**config.mk**
```make
export PLATFORM = ihp-sg13g2
export DESIGN_NAME = alarm_ring_ctrl
export DESIGN_NICKNAME = d
export VERILOG_FILES = /design/src/rtl/alarm_ring_ctrl.sv
export SDC_FILE = /design/constraint.sdc
export NUM_CORES = 1
export LEC_CHECK = 0
export ABC_AREA = 1
export BUFFER_PORTS_ARGS = -buffer_cell sg13g2_buf_2
export CAP_MARGIN = 20
export CORE_UTILIZATION = 52
export CTS_BUF_LIST = sg13g2_buf_4
export CTS_CLUSTER_SIZE = 5
export DETAILED_ROUTE_END_ITERATION = 12
export GPL_ROUTABILITY_DRIVEN = 0
export MAX_ROUTING_LAYER = Metal4
export PLACE_DENSITY = 0.77
export SKIP_LAST_GASP = 1
export SYNTH_ARGS = -nofsm -noshare
export SYNTH_HDL_FRONTEND = slang
export SYNTH_SLANG_ARGS = --single-unit
```
**constraint.sdc**
```tcl
create_clock -name CLK -period 0.99 [get_ports CLK]
set_input_delay 0.198 -clock CLK [delete_from_list [all_inputs] [get_ports CLK]]
set_output_delay 0.198 -clock CLK [all_outputs]
set_load 0.01 [all_outputs]
```
**src/rtl/alarm_ring_ctrl.sv**
```systemverilog
// Alarm ring controller: alarm-time editing, match-edge triggered ring with beeping buzzer.
// Optional snooze support is enabled by defining the macro ALM_SNOOZE_EN.
module alarm_ring_ctrl #(
    parameter int RING_CYCLES = 600,
    parameter int BEEP_HALF   = 5,
    parameter int SNOOZE_MIN  = 5
) (
    input  logic       CLK,
    input  logic       RST,
    input  logic       ALM_HOUR,
    input  logic       ALM_MIN,
    input  logic       ALM_ONOFF,
    input  logic       SW_INC,
    input  logic       SW_STOP,
    input  logic [4:0] CUR_HOUR,
    input  logic [5:0] CUR_MIN,
    input  logic [5:0] CUR_SEC,
    output logic [4:0] ALM_H_OUT,
    output logic [5:0] ALM_M_OUT,
    output logic       BUZZ,
    output logic       RINGING
);

`ifdef ALM_SNOOZE_EN
    typedef enum logic [1:0] {IDLE, ARMED, RING, SNOOZE} state_t;
`else
    typedef enum logic [1:0] {IDLE, ARMED, RING} state_t;
`endif

    localparam int RC_W = $clog2(RING_CYCLES + 1);
    localparam int BH_W = $clog2(BEEP_HALF + 1);
    localparam logic [RC_W-1:0] RING_LAST = RC_W'(RING_CYCLES - 1);
    localparam logic [BH_W-1:0] BEEP_LAST = BH_W'(BEEP_HALF - 1);

    state_t            state_q, state_d;
    logic [4:0]        alm_h_q, alm_h_d;
    logic [5:0]        alm_m_q, alm_m_d;
    logic              inc_prev_q, inc_prev_d;
    logic              stop_prev_q, stop_prev_d;
    logic              alm_match_q, alm_match_d;
    logic              alm_match_prev_q, alm_match_prev_d;
    logic [RC_W-1:0]   ring_cnt_q, ring_cnt_d;
    logic [BH_W-1:0]   beep_cnt_q, beep_cnt_d;
    logic              buzz_q, buzz_d;
    logic              ringing_q, ringing_d;

    logic inc_edge, stop_edge, alm_trig, enter_ring;

`ifdef ALM_SNOOZE_EN
    logic       snz_match_q, snz_match_d;
    logic       snz_match_prev_q, snz_match_prev_d;
    logic       snz_trig;
    logic [4:0] snz_h;
    logic [5:0] snz_m;
    logic [6:0] snz_m_sum;

    // Snooze target is the alarm time pushed forward, with minute carry into the hour.
    always_comb begin
        snz_m_sum = {1'b0, alm_m_q} + 7'(SNOOZE_MIN);
        snz_h     = alm_h_q;
        snz_m     = snz_m_sum[5:0];
        if (snz_m_sum >= 7'd60) begin
            snz_m = 6'(snz_m_sum - 7'd60);
            snz_h = (alm_h_q == 5'd23) ? 5'd0 : alm_h_q + 5'd1;
        end
        snz_match_d      = (CUR_HOUR == snz_h) && (CUR_MIN == snz_m) && (CUR_SEC == 6'd0);
        snz_match_prev_d = snz_match_q;
        snz_trig         = snz_match_q & ~snz_match_prev_q;
    end
`endif

    always_comb begin
        inc_prev_d       = SW_INC;
        stop_prev_d      = SW_STOP;
        inc_edge         = SW_INC & ~inc_prev_q;
        stop_edge        = SW_STOP & ~stop_prev_q;

        alm_h_d = alm_h_q;
        alm_m_d = alm_m_q;
        if (inc_edge) begin
            if (ALM_HOUR) begin
                alm_h_d = (alm_h_q == 5'd23) ? 5'd0 : alm_h_q + 5'd1;
            end else if (ALM_MIN) begin
                alm_m_d = (alm_m_q == 6'd59) ? 6'd0 : alm_m_q + 6'd1;
            end
        end

        // Only the rising edge of the registered match triggers, so a held match is ignored.
        alm_match_d      = (CUR_HOUR == alm_h_q) && (CUR_MIN == alm_m_q) && (CUR_SEC == 6'd0);
        alm_match_prev_d = alm_match_q;
        alm_trig         = alm_match_q & ~alm_match_prev_q;

        state_d    = state_q;
        ring_cnt_d = ring_cnt_q;
        beep_cnt_d = beep_cnt_q;
        buzz_d     = 1'b0;
        enter_ring = 1'b0;

        if (!ALM_ONOFF) begin
            state_d = IDLE;
        end else begin
            case (state_q)
                IDLE:  state_d = ARMED;
                ARMED: enter_ring = alm_trig;
                RING: begin
                    if (stop_edge) begin
`ifdef ALM_SNOOZE_EN
                        state_d = SNOOZE;
`else
                        state_d = ARMED;
`endif
                    end else if (ring_cnt_q == RING_LAST) begin
                        state_d = ARMED;
                    end else begin
                        ring_cnt_d = ring_cnt_q + RC_W'(1);
                        if (beep_cnt_q == BEEP_LAST) begin
                            beep_cnt_d = '0;
                            buzz_d     = ~buzz_q;
                        end else begin
                            beep_cnt_d = beep_cnt_q + BH_W'(1);
                            buzz_d     = buzz_q;
                        end
                    end
                end
`ifdef ALM_SNOOZE_EN
                SNOOZE: begin
                    if (stop_edge) begin
                        state_d = ARMED;
                    end else begin
                        enter_ring = snz_trig;
                    end
                end
`endif
                default: state_d = IDLE;
            endcase
        end

        if (enter_ring) begin
            state_d    = RING;
            ring_cnt_d = '0;
            beep_cnt_d = '0;
            buzz_d     = 1'b1;
        end

        ringing_d = (state_d == RING);
    end

    always_ff @(posedge CLK) begin
        if (!RST) begin
            state_q          <= IDLE;
            alm_h_q          <= '0;
            alm_m_q          <= '0;
            inc_prev_q       <= 1'b0;
            stop_prev_q      <= 1'b0;
            alm_match_q      <= 1'b0;
            alm_match_prev_q <= 1'b0;
            ring_cnt_q       <= '0;
            beep_cnt_q       <= '0;
            buzz_q           <= 1'b0;
            ringing_q        <= 1'b0;
`ifdef ALM_SNOOZE_EN
            snz_match_q      <= 1'b0;
            snz_match_prev_q <= 1'b0;
`endif
        end else begin
            state_q          <= state_d;
            alm_h_q          <= alm_h_d;
            alm_m_q          <= alm_m_d;
            inc_prev_q       <= inc_prev_d;
            stop_prev_q      <= stop_prev_d;
            alm_match_q      <= alm_match_d;
            alm_match_prev_q <= alm_match_prev_d;
            ring_cnt_q       <= ring_cnt_d;
            beep_cnt_q       <= beep_cnt_d;
            buzz_q           <= buzz_d;
            ringing_q        <= ringing_d;
`ifdef ALM_SNOOZE_EN
            snz_match_q      <= snz_match_d;
            snz_match_prev_q <= snz_match_prev_d;
`endif
        end
    end

    assign ALM_H_OUT = alm_h_q;
    assign ALM_M_OUT = alm_m_q;
    assign BUZZ      = buzz_q;
    assign RINGING   = ringing_q;

endmodule

```
==> results of run 1 <==
## worst register-to-register path, delay by kind of cell (launching register included)
family	cells	stage delay, ns
AOI/OAI and AO/OA	1	0.06
buffers and inverters	4	0.18
DFF	1	0.18
and+or+nand+nor	5	0.48
## cell type report
class / count / area [um^2]
timing repair buffer: 76 / 688
clock buffer: 9 / 131
clock inverter: 1 / 5.44
fill: 230 / 1280
inverter: 32 / 187
tie: 31 / 225
multi-input combinational: 139 / 1400
sequential: 31 / 1530
## layer usage
metal	vias up	track usage [%]	wire length (um)
Metal5	-	-	0
Metal3	61	9.94	2450
Metal1	882	-	-
Metal4	0	0.194	348
Metal2	694	17.2	3320
## timing repair
item,CTS,global route
pin swaps,2,16
gates resized for setup,11,37
setup endpoints to repair,13,22
setup buffers,3,10
## through the flow
stage | instances | setup slack (ns) | total power [mW] | cell area (um^2)
floorplan | 236 | 0.0948 | 1.79 | 3240
global placement | 296 | -0.0693 | 1.84 | 3720
detailed placement | 296 | -0.0937 | 1.84 | 3720
CTS | 309 | -0.00122 | 2.44 | 3940
global route | 319 | -0.105 | 2.52 | 4170
finish | 319 | -0.0388 | 2.44 | 4170
## worst max path at each step
stage	startpoint	to	slack, ns
3_3_place_gp	ALM_HOUR	ALM_M_OUT[4]$_SDFFE_PN0P_	-0.07
3_5_place_dp	ALM_HOUR	ALM_M_OUT[4]$_SDFFE_PN0P_	-0.09
2_1_floorplan	ALM_HOUR	ALM_M_OUT[4]$_SDFFE_PN0P_	0.09
5_1_grt	inc_prev_q$_SDFF_PN0_	ALM_H_OUT[4]$_SDFFE_PN0P_	-0.10
6_report	inc_prev_q$_SDFF_PN0_	ALM_H_OUT[4]$_SDFFE_PN0P_	-0.04
4_1_cts	ring_cnt_q[4]$_SDFFE_PP0P_	beep_cnt_q[2]$_SDFFE_PP0P_	-0.001
## registers in the layout (all words and copies together) (netlist names)
register and count:
alm_match_prev_q 1, BUZZ 1, stop_prev_q 1, ring_cnt_q 10, state_q 1, alm_match_prev_d 1
inc_prev_q 1, ALM_M_OUT 6, beep_cnt_q 3, RINGING 1, ALM_H_OUT 5
## synthesized netlist by cell type, types with 4 or more instances
library cell / count
a21oi_1: 17
a22oi_1: 4
dfrbpq_1: 31
inv_1: 31
nand2_1: 32
nand3_1: 8
nand4_1: 4
nor2_1: 21
nor2_2: 4
nor2b_1: 9
nor3_1: 15
o21ai_1: 6
xnor2_1: 6
## power breakdown
| group | switching (mW) | total (mW) | internal (mW) |
|---|---|---|---|
| sequential | 0.00452 | 1.71 | 1.71 |
| combinational | 0.0662 | 0.121 | 0.0546 |
| clock | 0.268 | 0.603 | 0.334 |
## cell families after synthesis
family,count (synthesis),share of synthesized area [%]
buffers and inverters,35,7.80
AO/OA/AOI/OAI,28,8.81
XOR/XNOR,9,4.32
AND/OR/NAND/NOR,102,28.6
flip-flops,31,50.2
other,1,0.240
==> flow_summary_export.csv, run 1 <==
group,metric,value,unit
synth,ys_ff_latch,31,
timing,drv_fanout,0,
synth,synth_top_area_share,50.2,%
placed_design,port_buffers,36,
drt,via_per_inst,5.13,
drt,drtAntennaViolNets,0,
worst_setup_path,rr_worst_depth,10,
worst_setup_path,path_max_fanout,3,
timing,tightest_slew,0.183,ns
clock_tree,ctsHoldBuffers,0,
synth,synth_area_leaders,"dfrbpq_1 50%, nand2_1 7.7%, inv_1 5.6%, a21oi_1 5.1%, nor2_1 5.0%",
worst_setup_path,r2r_slack,-0.04,ns
worst_setup_path,crit_family,"simple AND/OR/NAND/NOR gates",
worst_setup_path,crit_buf_inv,4,
synth,syn_avg_cell_area,14.7,um^2
worst_setup_path,critical-path-slowest-cell,"dfrbpq_1",
synth,yosysTopAreaCell,"dfrbpq_1",
worst_setup_path,crit_type,"flop to flop",
finish,final_cell_mix,"39 x buf_2, 33 x buf_1, 31 x tiehi",
clock_tree,cts.sinks,31,
placed_design,dp_hpwl,4.43,mm
synth,yosys_most_used_dff,"dfrbpq_1",
clock_tree,htreeDepth,3,
clock_tree,clkLatencyLatePin,0.21,ns
global_routing,grtUsageTotal,9.20,%
drt,drc,0,
die,io_pins,37,
clock_tree,cts-root-buf,"buf_4",
pwr,leakagePower,107,nW
timing,setup_viol,4,
timing,fin_crit,1.03,ns
clock_tree,cts_made_buffers,9,
synth,yosys_warnings,1,
global_routing,grt_antenna_before_repair,0,
timing,skew,0.00269,ns
synth,syn_area,3020,um^2
finish,n_antenna_cell,0,
clock_tree,cts_tree,"built",
finish,final_common_cell,"buf_2",
global_routing,grt_first_pass_wirelength,9.04,mm
global_routing,grt_max_degree,9,
worst_hold_path,hold_path.startpoint,"SW_STOP",
timing,timing.final.crit_share,104,%
die,dieArea,12400,um^2
job,drv_cap,0,
clock_tree,clockBufferDepth,2,
timing,setup_ws,-0.0388,ns
timing,drv_slew,0,
finish,fin_util,76.5,%
finish,drive_gt1_share,32.6,%
timing,holdWs,0.197,ns
worst_setup_path,r2r-end,"ALM_H_OUT[4]$_SDFFE_PN0P_",
timing,rsz0062_at_grt,"yes",
timing,fmax,972,MHz
finish,areaGrowthSynthToFinish,37.8,%
clock_tree,cts.clk_slew.worst_paths,0.04,ns
global_routing,gr-total-overflow,0,
synth,yosysUniqueCellTypes,25,
worst_setup_path,arrival,1.12,ns
worst_setup_path,cp-start-kind,"flop",
worst_setup_path,path_depth,10,
pwr,power_density,584,nW/um^2
worst_setup_path,critical_path.endpoint_type,"flop",
drt,drtPass1Iterations,4,
drt,wl_per_cell,19.2,um
worst_setup_path,required,1.08,ns
worst_setup_path,r2r-start,"inc_prev_q$_SDFF_PN0_",
pwr,ir_drop,7360,uV
outcome,outcome,"finished with violations",
synth,yosysSeqAreaShare,50.2,%
worst_setup_path,path_cells,"inv_2 > buf_1 > nand3_1 > nor2_2 > nand2_2 > nor2_2 > inv_2 > nor2_2 > inv_2 > a21oi_2",
timing,hold_viol,0,
die,die_y,111,um
die,start_util,55.5,%
worst_setup_path,max_stage_delay,0.18,ns
global_routing,grt_pass1_vias,1568,
worst_hold_path,whs_path_depth,4,
finish,nets,344,
timing,max-slew-margin-rel,92.7,%
worst_hold_path,min_to,"stop_prev_q$_SDFF_PN0_",
synth,netlist_instances,206,
die,fp.coreArea,5450,um^2
die,rows,19,
timing,tns,-0.0659,ns
drt,vias,1637,
die,fp.dieW,111,um
drt,dr.first_iter.drc_count,126,
die,nWellTaps,0,
worst_hold_path,hp-class,"primary input to flop",
outcome,violations,"setup timing",
drt,drt-total-wl,6.12,mm
(Power assumes the default switching activity.)
==> run 2: changes to the inputs <==
RECOVER_POWER = 100   (was default)
==> run 2 against run 1 <==
  * The run still ends with setup timing unresolved
  * Cell count unchanged
  * Power about the same
  * Sequential power about the same
  * Maximum frequency increased by 1.9%
  * First-iteration DRC count decreased by 15%
  * Via count decreased by 0.31%
  * Non-clock buffer count unchanged
  * Clock skew about the same
  * Die area unchanged
  * Critical endpoint is now ring_cnt_q[9]$_SDFFE_PP0P_
  * Largest cell class unchanged
==> flow_summary_export.csv, run 2 (synthesis gave the netlist of run 1 again) <==
group,metric,value,unit
pwr,ir_drop,7420,uV
timing,drv_fanout,0,
pwr,power_density,587,nW/um^2
finish,n_antenna_cell,0,
die,start_util,55.5,%
timing,setup_viol,4,
drt,dr.first_iter.drc_count,107,
worst_setup_path,required,1.08,ns
die,fp.dieW,111,um
global_routing,grt_antenna_before_repair,0,
timing,max-slew-margin-rel,92.4,%
timing,fin_crit,1.01,ns
drt,drt-total-wl,6.10,mm
drt,via_per_inst,5.12,
pwr,combPwrFrac,4.9,%
clock_tree,cts_made_buffers,9,
global_routing,grt_max_degree,9,
finish,areaGrowthSynthToFinish,37.3,%
pwr,power.switching,0.340,mW
clock_tree,cts_tree,"built",
worst_setup_path,arrival,1.10,ns
outcome,outcome,"finished with violations",
drt,wl_per_cell,19.1,um
clock_tree,cts-root-buf,"buf_4",
placed_design,port_buffers,36,
pwr,power_frac_seq,70.3,%
finish,largest_reg_flops,10,
clock_tree,clkLatencyLatePin,0.21,ns
job,drv_cap,0,
pwr,p_clk_share,24.8,%
finish,regMostFlops,"ring_cnt_q",
finish,drive_gt1_share,29.8,%
finish,fillers,234,
clock_tree,ctsHoldBuffers,0,
worst_setup_path,critical-path-slowest-cell,"dfrbpq_2",
clock_tree,cts.clk_slew.worst_paths,0.04,ns
global_routing,grt_pass1_vias,1568,
timing,skew,0.00245,ns
finish,final_common_cell,"buf_1",
worst_setup_path,cp-start-kind,"flop",
die,nWellTaps,0,
die,rows,19,
pwr,leakagePower,106,nW
finish,instances_no_fill,319,
timing,setup_ws,-0.0192,ns
worst_setup_path,max_stage_delay,0.19,ns
outcome,violations,"setup timing",
die,die_y,111,um
timing,hold_viol,0,
timing,timing.final.crit_share,102,%
die,fp.coreArea,5450,um^2
finish,nets,344,
worst_setup_path,path_cells,"nand2_2 > nor2_2 > nand3_1 > nand2_2 > nor2b_2 > inv_4 > buf_1 > nand2_1 > a21oi_2",
worst_setup_path,crit_buf_inv,2,
drt,drtPass1Iterations,4,
finish,final_cell_mix,"41 x buf_1, 31 x tiehi, 31 x buf_2",
finish,fin_util,76.2,%
placed_design,place_ws,-0.0937,ns
die,io_pins,37,
placed_design,dp.cells,296,
timing,rsz0062_at_grt,"yes",
pwr,intPower,2.10,mW
global_routing,grt_first_pass_wirelength,9.04,mm
timing,tightest_slew,0.191,ns
global_routing,grtUsageTotal,9.20,%
drt,vias,1632,
worst_setup_path,crit_family,"simple AND/OR/NAND/NOR gates",
worst_setup_path,crit_type,"flop to flop",
drt,drc,0,
die,dieArea,12400,um^2
clock_tree,cts.sinks,31,
drt,drtAntennaViolNets,0,
global_routing,gr-total-overflow,0,
timing,fmax,991,MHz
worst_setup_path,cpMostUsedCell,"nand2_2",
clock_tree,clockBufferDepth,2,
clock_tree,htreeDepth,3,
worst_hold_path,hp-class,"primary input to flop",
pwr,swShare,13.9,%
worst_setup_path,path_max_fanout,8,
placed_design,dp_hpwl,4.43,mm
worst_setup_path,critical_path.endpoint_type,"flop",
timing,drv_slew,0,
## run 2: layer usage
| metal | vias to the layer above | wire length (um) | global-route usage (%) |
|---|---|---|---|
| Metal1 | 880 | - | - |
| Metal3 | 56 | 2440 | 9.94 |
| Metal4 | 0 | 395 | 0.194 |
| Metal2 | 696 | 3270 | 17.2 |
| Metal5 | - | 0 | - |
## run 2: timing repair
item | CTS | global route
pin swaps | 2 | 16
gates resized for setup | 11 | 37
setup buffers | 3 | 10
setup endpoints to repair | 13 | 22
## run 2: per-stage QoR
step / hold slack [ns] / instance area [um^2] / TNS (ns) / power (mW)
after floorplan: 0.244 / 3240 / 0 / 1.79
after global placement: 0.249 / 3720 / -0.533 / 1.84
after detailed placement: 0.262 / 3720 / -0.679 / 1.84
after CTS: 0.185 / 3940 / -0.00122 / 2.44
after global routing: 0.181 / 4150 / -1.42 / 2.52
final: 0.196 / 4150 / -0.0356 / 2.43
## run 2: path summary, 6_finish.rpt
kind	to	start	slack, ns	depth (start not counted)
worst max-delay path	ring_cnt_q[9]$_SDFFE_PP0P_	ring_cnt_q[0]$_SDFFE_PP0P_	-0.02	9
worst min-delay path	alm_match_prev_d$_SDFF_PN0_	CUR_SEC[1]	0.20	4
worst max register to register	ring_cnt_q[9]$_SDFFE_PP0P_	ring_cnt_q[0]$_SDFFE_PP0P_	-0.02	9
worst min register to register	alm_match_prev_q$_SDFF_PN0_	alm_match_prev_d$_SDFF_PN0_	0.27	2
## run 2: worst reg2reg max path, stage by stage (launching register included)
cell and delay [ns]:
dfrbpq_2 0.19, nand2_2 0.07, nor2_2 0.07, nand3_1 0.14
nand2_2 0.06, nor2b_2 0.08, inv_4 0.07, buf_1 0.08
nand2_1 0.07, a21oi_2 0.07
## run 2: cell type report
| cell class | instances | area [um^2] | area share [%] |
|---|---|---|---|
| Clock inverter | 1 | 5.44 | 0.131 |
| Sequential cell | 31 | 1530 | 36.8 |
| Tie cell | 31 | 225 | 5.42 |
| Clock buffer | 9 | 131 | 3.15 |
| Inverter | 32 | 187 | 4.50 |
| Multi-Input combinational cell | 139 | 1400 | 33.7 |
| Timing Repair Buffer | 76 | 673 | 16.2 |
## run 2: power groups by stage
stage	clock network [mW]	logic (mW)	registers, mW
2_1_floorplan	0	0.0575	1.73
3_3_place_gp	0	0.110	1.73
3_5_place_dp	0	0.112	1.73
4_1_cts	0.621	0.113	1.71
5_1_grt	0.671	0.134	1.71
6_report	0.603	0.120	1.71
==> run 3: changes to the inputs <==
PLACE_DENSITY = default   (was 0.77)
PLACE_DENSITY_LB_ADDON = 0.3   (was default)
==> run 3 against run 2 <==
  * The run still ends with setup timing unresolved
  * Non-clock buffer count is 11 higher
  * Utilization is 1.1 points higher
  * Via count is 1.0% higher
  * Power is 1.0% higher
  * Clock power is 4.0% higher
  * Sequential share of layout area is 0.67 points lower
  * Flip-flop and latch count stayed put
  * Wire length is 1.0% higher
  * Critical path depth stayed put
  * Cell count is 3.4% higher
  * Largest power group unchanged
==> flow_summary_export.csv, run 3 (synthesis gave the netlist of run 1 again) <==
group,metric,value,unit
worst_setup_path,required,1.08,ns
worst_setup_path,crit_buf_inv,1,
die,fp.coreArea,5450,um^2
timing,fin_crit,1.04,ns
finish,largest_reg_flops,10,
clock_tree,clockBufferDepth,2,
timing,hold_viol,0,
drt,dr.first_iter.drc_count,149,
clock_tree,cts_tree,"built",
global_routing,grt_antenna_before_repair,0,
drt,drtPass1Iterations,4,
outcome,outcome,"finished with violations",
timing,tightest_slew,0.194,ns
timing,drv_fanout,0,
outcome,violations,"setup timing",
pwr,ir_drop,5280,uV
die,rows,19,
global_routing,grt_first_pass_wirelength,9.64,mm
timing,setup_viol,14,
placed_design,dp.cells,303,
timing,timing.final.crit_share,105,%
worst_setup_path,max_stage_delay,0.19,ns
die,start_util,55.5,%
job,drv_cap,0,
finish,multi_input_area,1410,um^2
clock_tree,htreeDepth,3,
global_routing,grt_max_degree,9,
pwr,power_density,584,nW/um^2
finish,final-seq-area,1520,um^2
finish,nets,355,
timing,max-slew-margin-rel,92.3,%
finish,areaGrowthSynthToFinish,39.3,%
timing,setup_ws,-0.0532,ns
die,die_y,111,um
drt,vias,1649,
pwr,leakagePower,99.3,nW
finish,fin_area,4210,um^2
worst_setup_path,cp-start-kind,"flop",
finish,final_common_cell,"buf_1",
finish,drive_gt1_share,26.7,%
worst_setup_path,crit_type,"flop to flop",
worst_hold_path,hp-class,"primary input to flop",
finish,instances_no_fill,330,
timing,tns,-0.356,ns
worst_setup_path,crit_family,"simple AND/OR/NAND/NOR gates",
timing,rsz0062_at_grt,"yes",
placed_design,port_buffers,36,
global_routing,grtUsageTotal,9.79,%
drt,drt-total-wl,6.16,mm
worst_setup_path,path_max_fanout,6,
worst_hold_path,hold_path.startpoint,"CUR_SEC[1]",
clock_tree,cts_made_buffers,9,
die,io_pins,37,
timing,drv_slew,0,
placed_design,dp_hpwl,4.48,mm
clock_tree,cts.sinks,31,
timing,fmax,959,MHz
finish,final_cell_mix,"53 x buf_1, 31 x tiehi, 31 x buf_2",
global_routing,gr-total-overflow,0,
die,nWellTaps,0,
placed_design,place_ws,-0.109,ns
global_routing,grt_pass1_vias,1685,
worst_setup_path,cpMostUsedCell,"nand2_2",
clock_tree,cts.clk_slew.worst_paths,0.04,ns
finish,fillers,245,
clock_tree,clkLatencyLatePin,0.21,ns
pwr,power,2.46,mW
drt,wl_per_cell,18.7,um
die,fp.dieW,111,um
drt,via_per_inst,5.00,
clock_tree,cts-root-buf,"buf_4",
worst_setup_path,critical_path.endpoint_type,"flop",
finish,n_antenna_cell,0,
placed_design,placed_area,3780,um^2
drt,drtAntennaViolNets,0,
worst_setup_path,crit_start,"ring_cnt_q[4]$_SDFFE_PP0P_",
worst_setup_path,arrival,1.13,ns
drt,drc,0,
timing,skew,0.00438,ns
worst_setup_path,path_cells,"nand2_2 > nor3_2 > nand3_1 > nand2_2 > nor2b_2 > buf_8 > nand2_1 > nand2_2 > a21oi_2",
worst_setup_path,r2r-start,"ring_cnt_q[4]$_SDFFE_PP0P_",
finish,regMostFlops,"ring_cnt_q",
die,dieArea,12400,um^2
clock_tree,ctsHoldBuffers,0,
worst_setup_path,critical-path-slowest-cell,"dfrbpq_2",
## run 3: cell type report
class	count	share of cell area, %
multi-input cells	139	33.4
repair buffers	87	17.5
clock buffers	9	3.10
flip-flops and latches	31	36.2
inverters	32	4.39
clock inverters	1	0.129
tie cells	31	5.34
## run 3: path summary, 6_finish.rpt
kind                                               endpoint  slack (ns)  cells after the start
worst min-delay path            alm_match_prev_d$_SDFF_PN0_        0.18                      4
worst min register to register  alm_match_prev_q$_SDFF_PN0_        0.26                      2
worst max register to register   ring_cnt_q[2]$_SDFFE_PP0P_       -0.05                      9
worst max-delay path             ring_cnt_q[2]$_SDFFE_PP0P_       -0.05                      9
## run 3: metal layers
| layer | GRT usage, % | routed length (um) |
|---|---|---|
| Metal2 | 18.9 | 3580 |
| Metal3 | 10.3 | 2420 |
| Metal4 | 0 | 160 |
| Metal5 | - | 0 |
## run 3: timing repair
item	in CTS	in global routing
resized for setup	10	36
pin swaps	4	15
setup buffers	12	8
setup endpoints to repair	18	23
## run 3: per-stage QoR
step | hold WS, ns | utilization, %
final | 0.180 | 77.3
after floorplan | 0.244 | -
after global placement | 0.246 | 69.4
after global routing | 0.166 | 77.3
after CTS | 0.177 | 74.1
after detailed placement | 0.255 | 69.4
## run 3: worst min-delay path, stage by stage
cell and delay (ns):
buf_2 0.05, nor4_1 0.03, nand3_1 0.04, nor3_2 0.03
## run 3: where the power goes
group          switching (mW)  internal (mW)
Sequential            0.00383           1.71
Clock                   0.292          0.335
Combinational          0.0670         0.0550
Total                   0.363           2.10
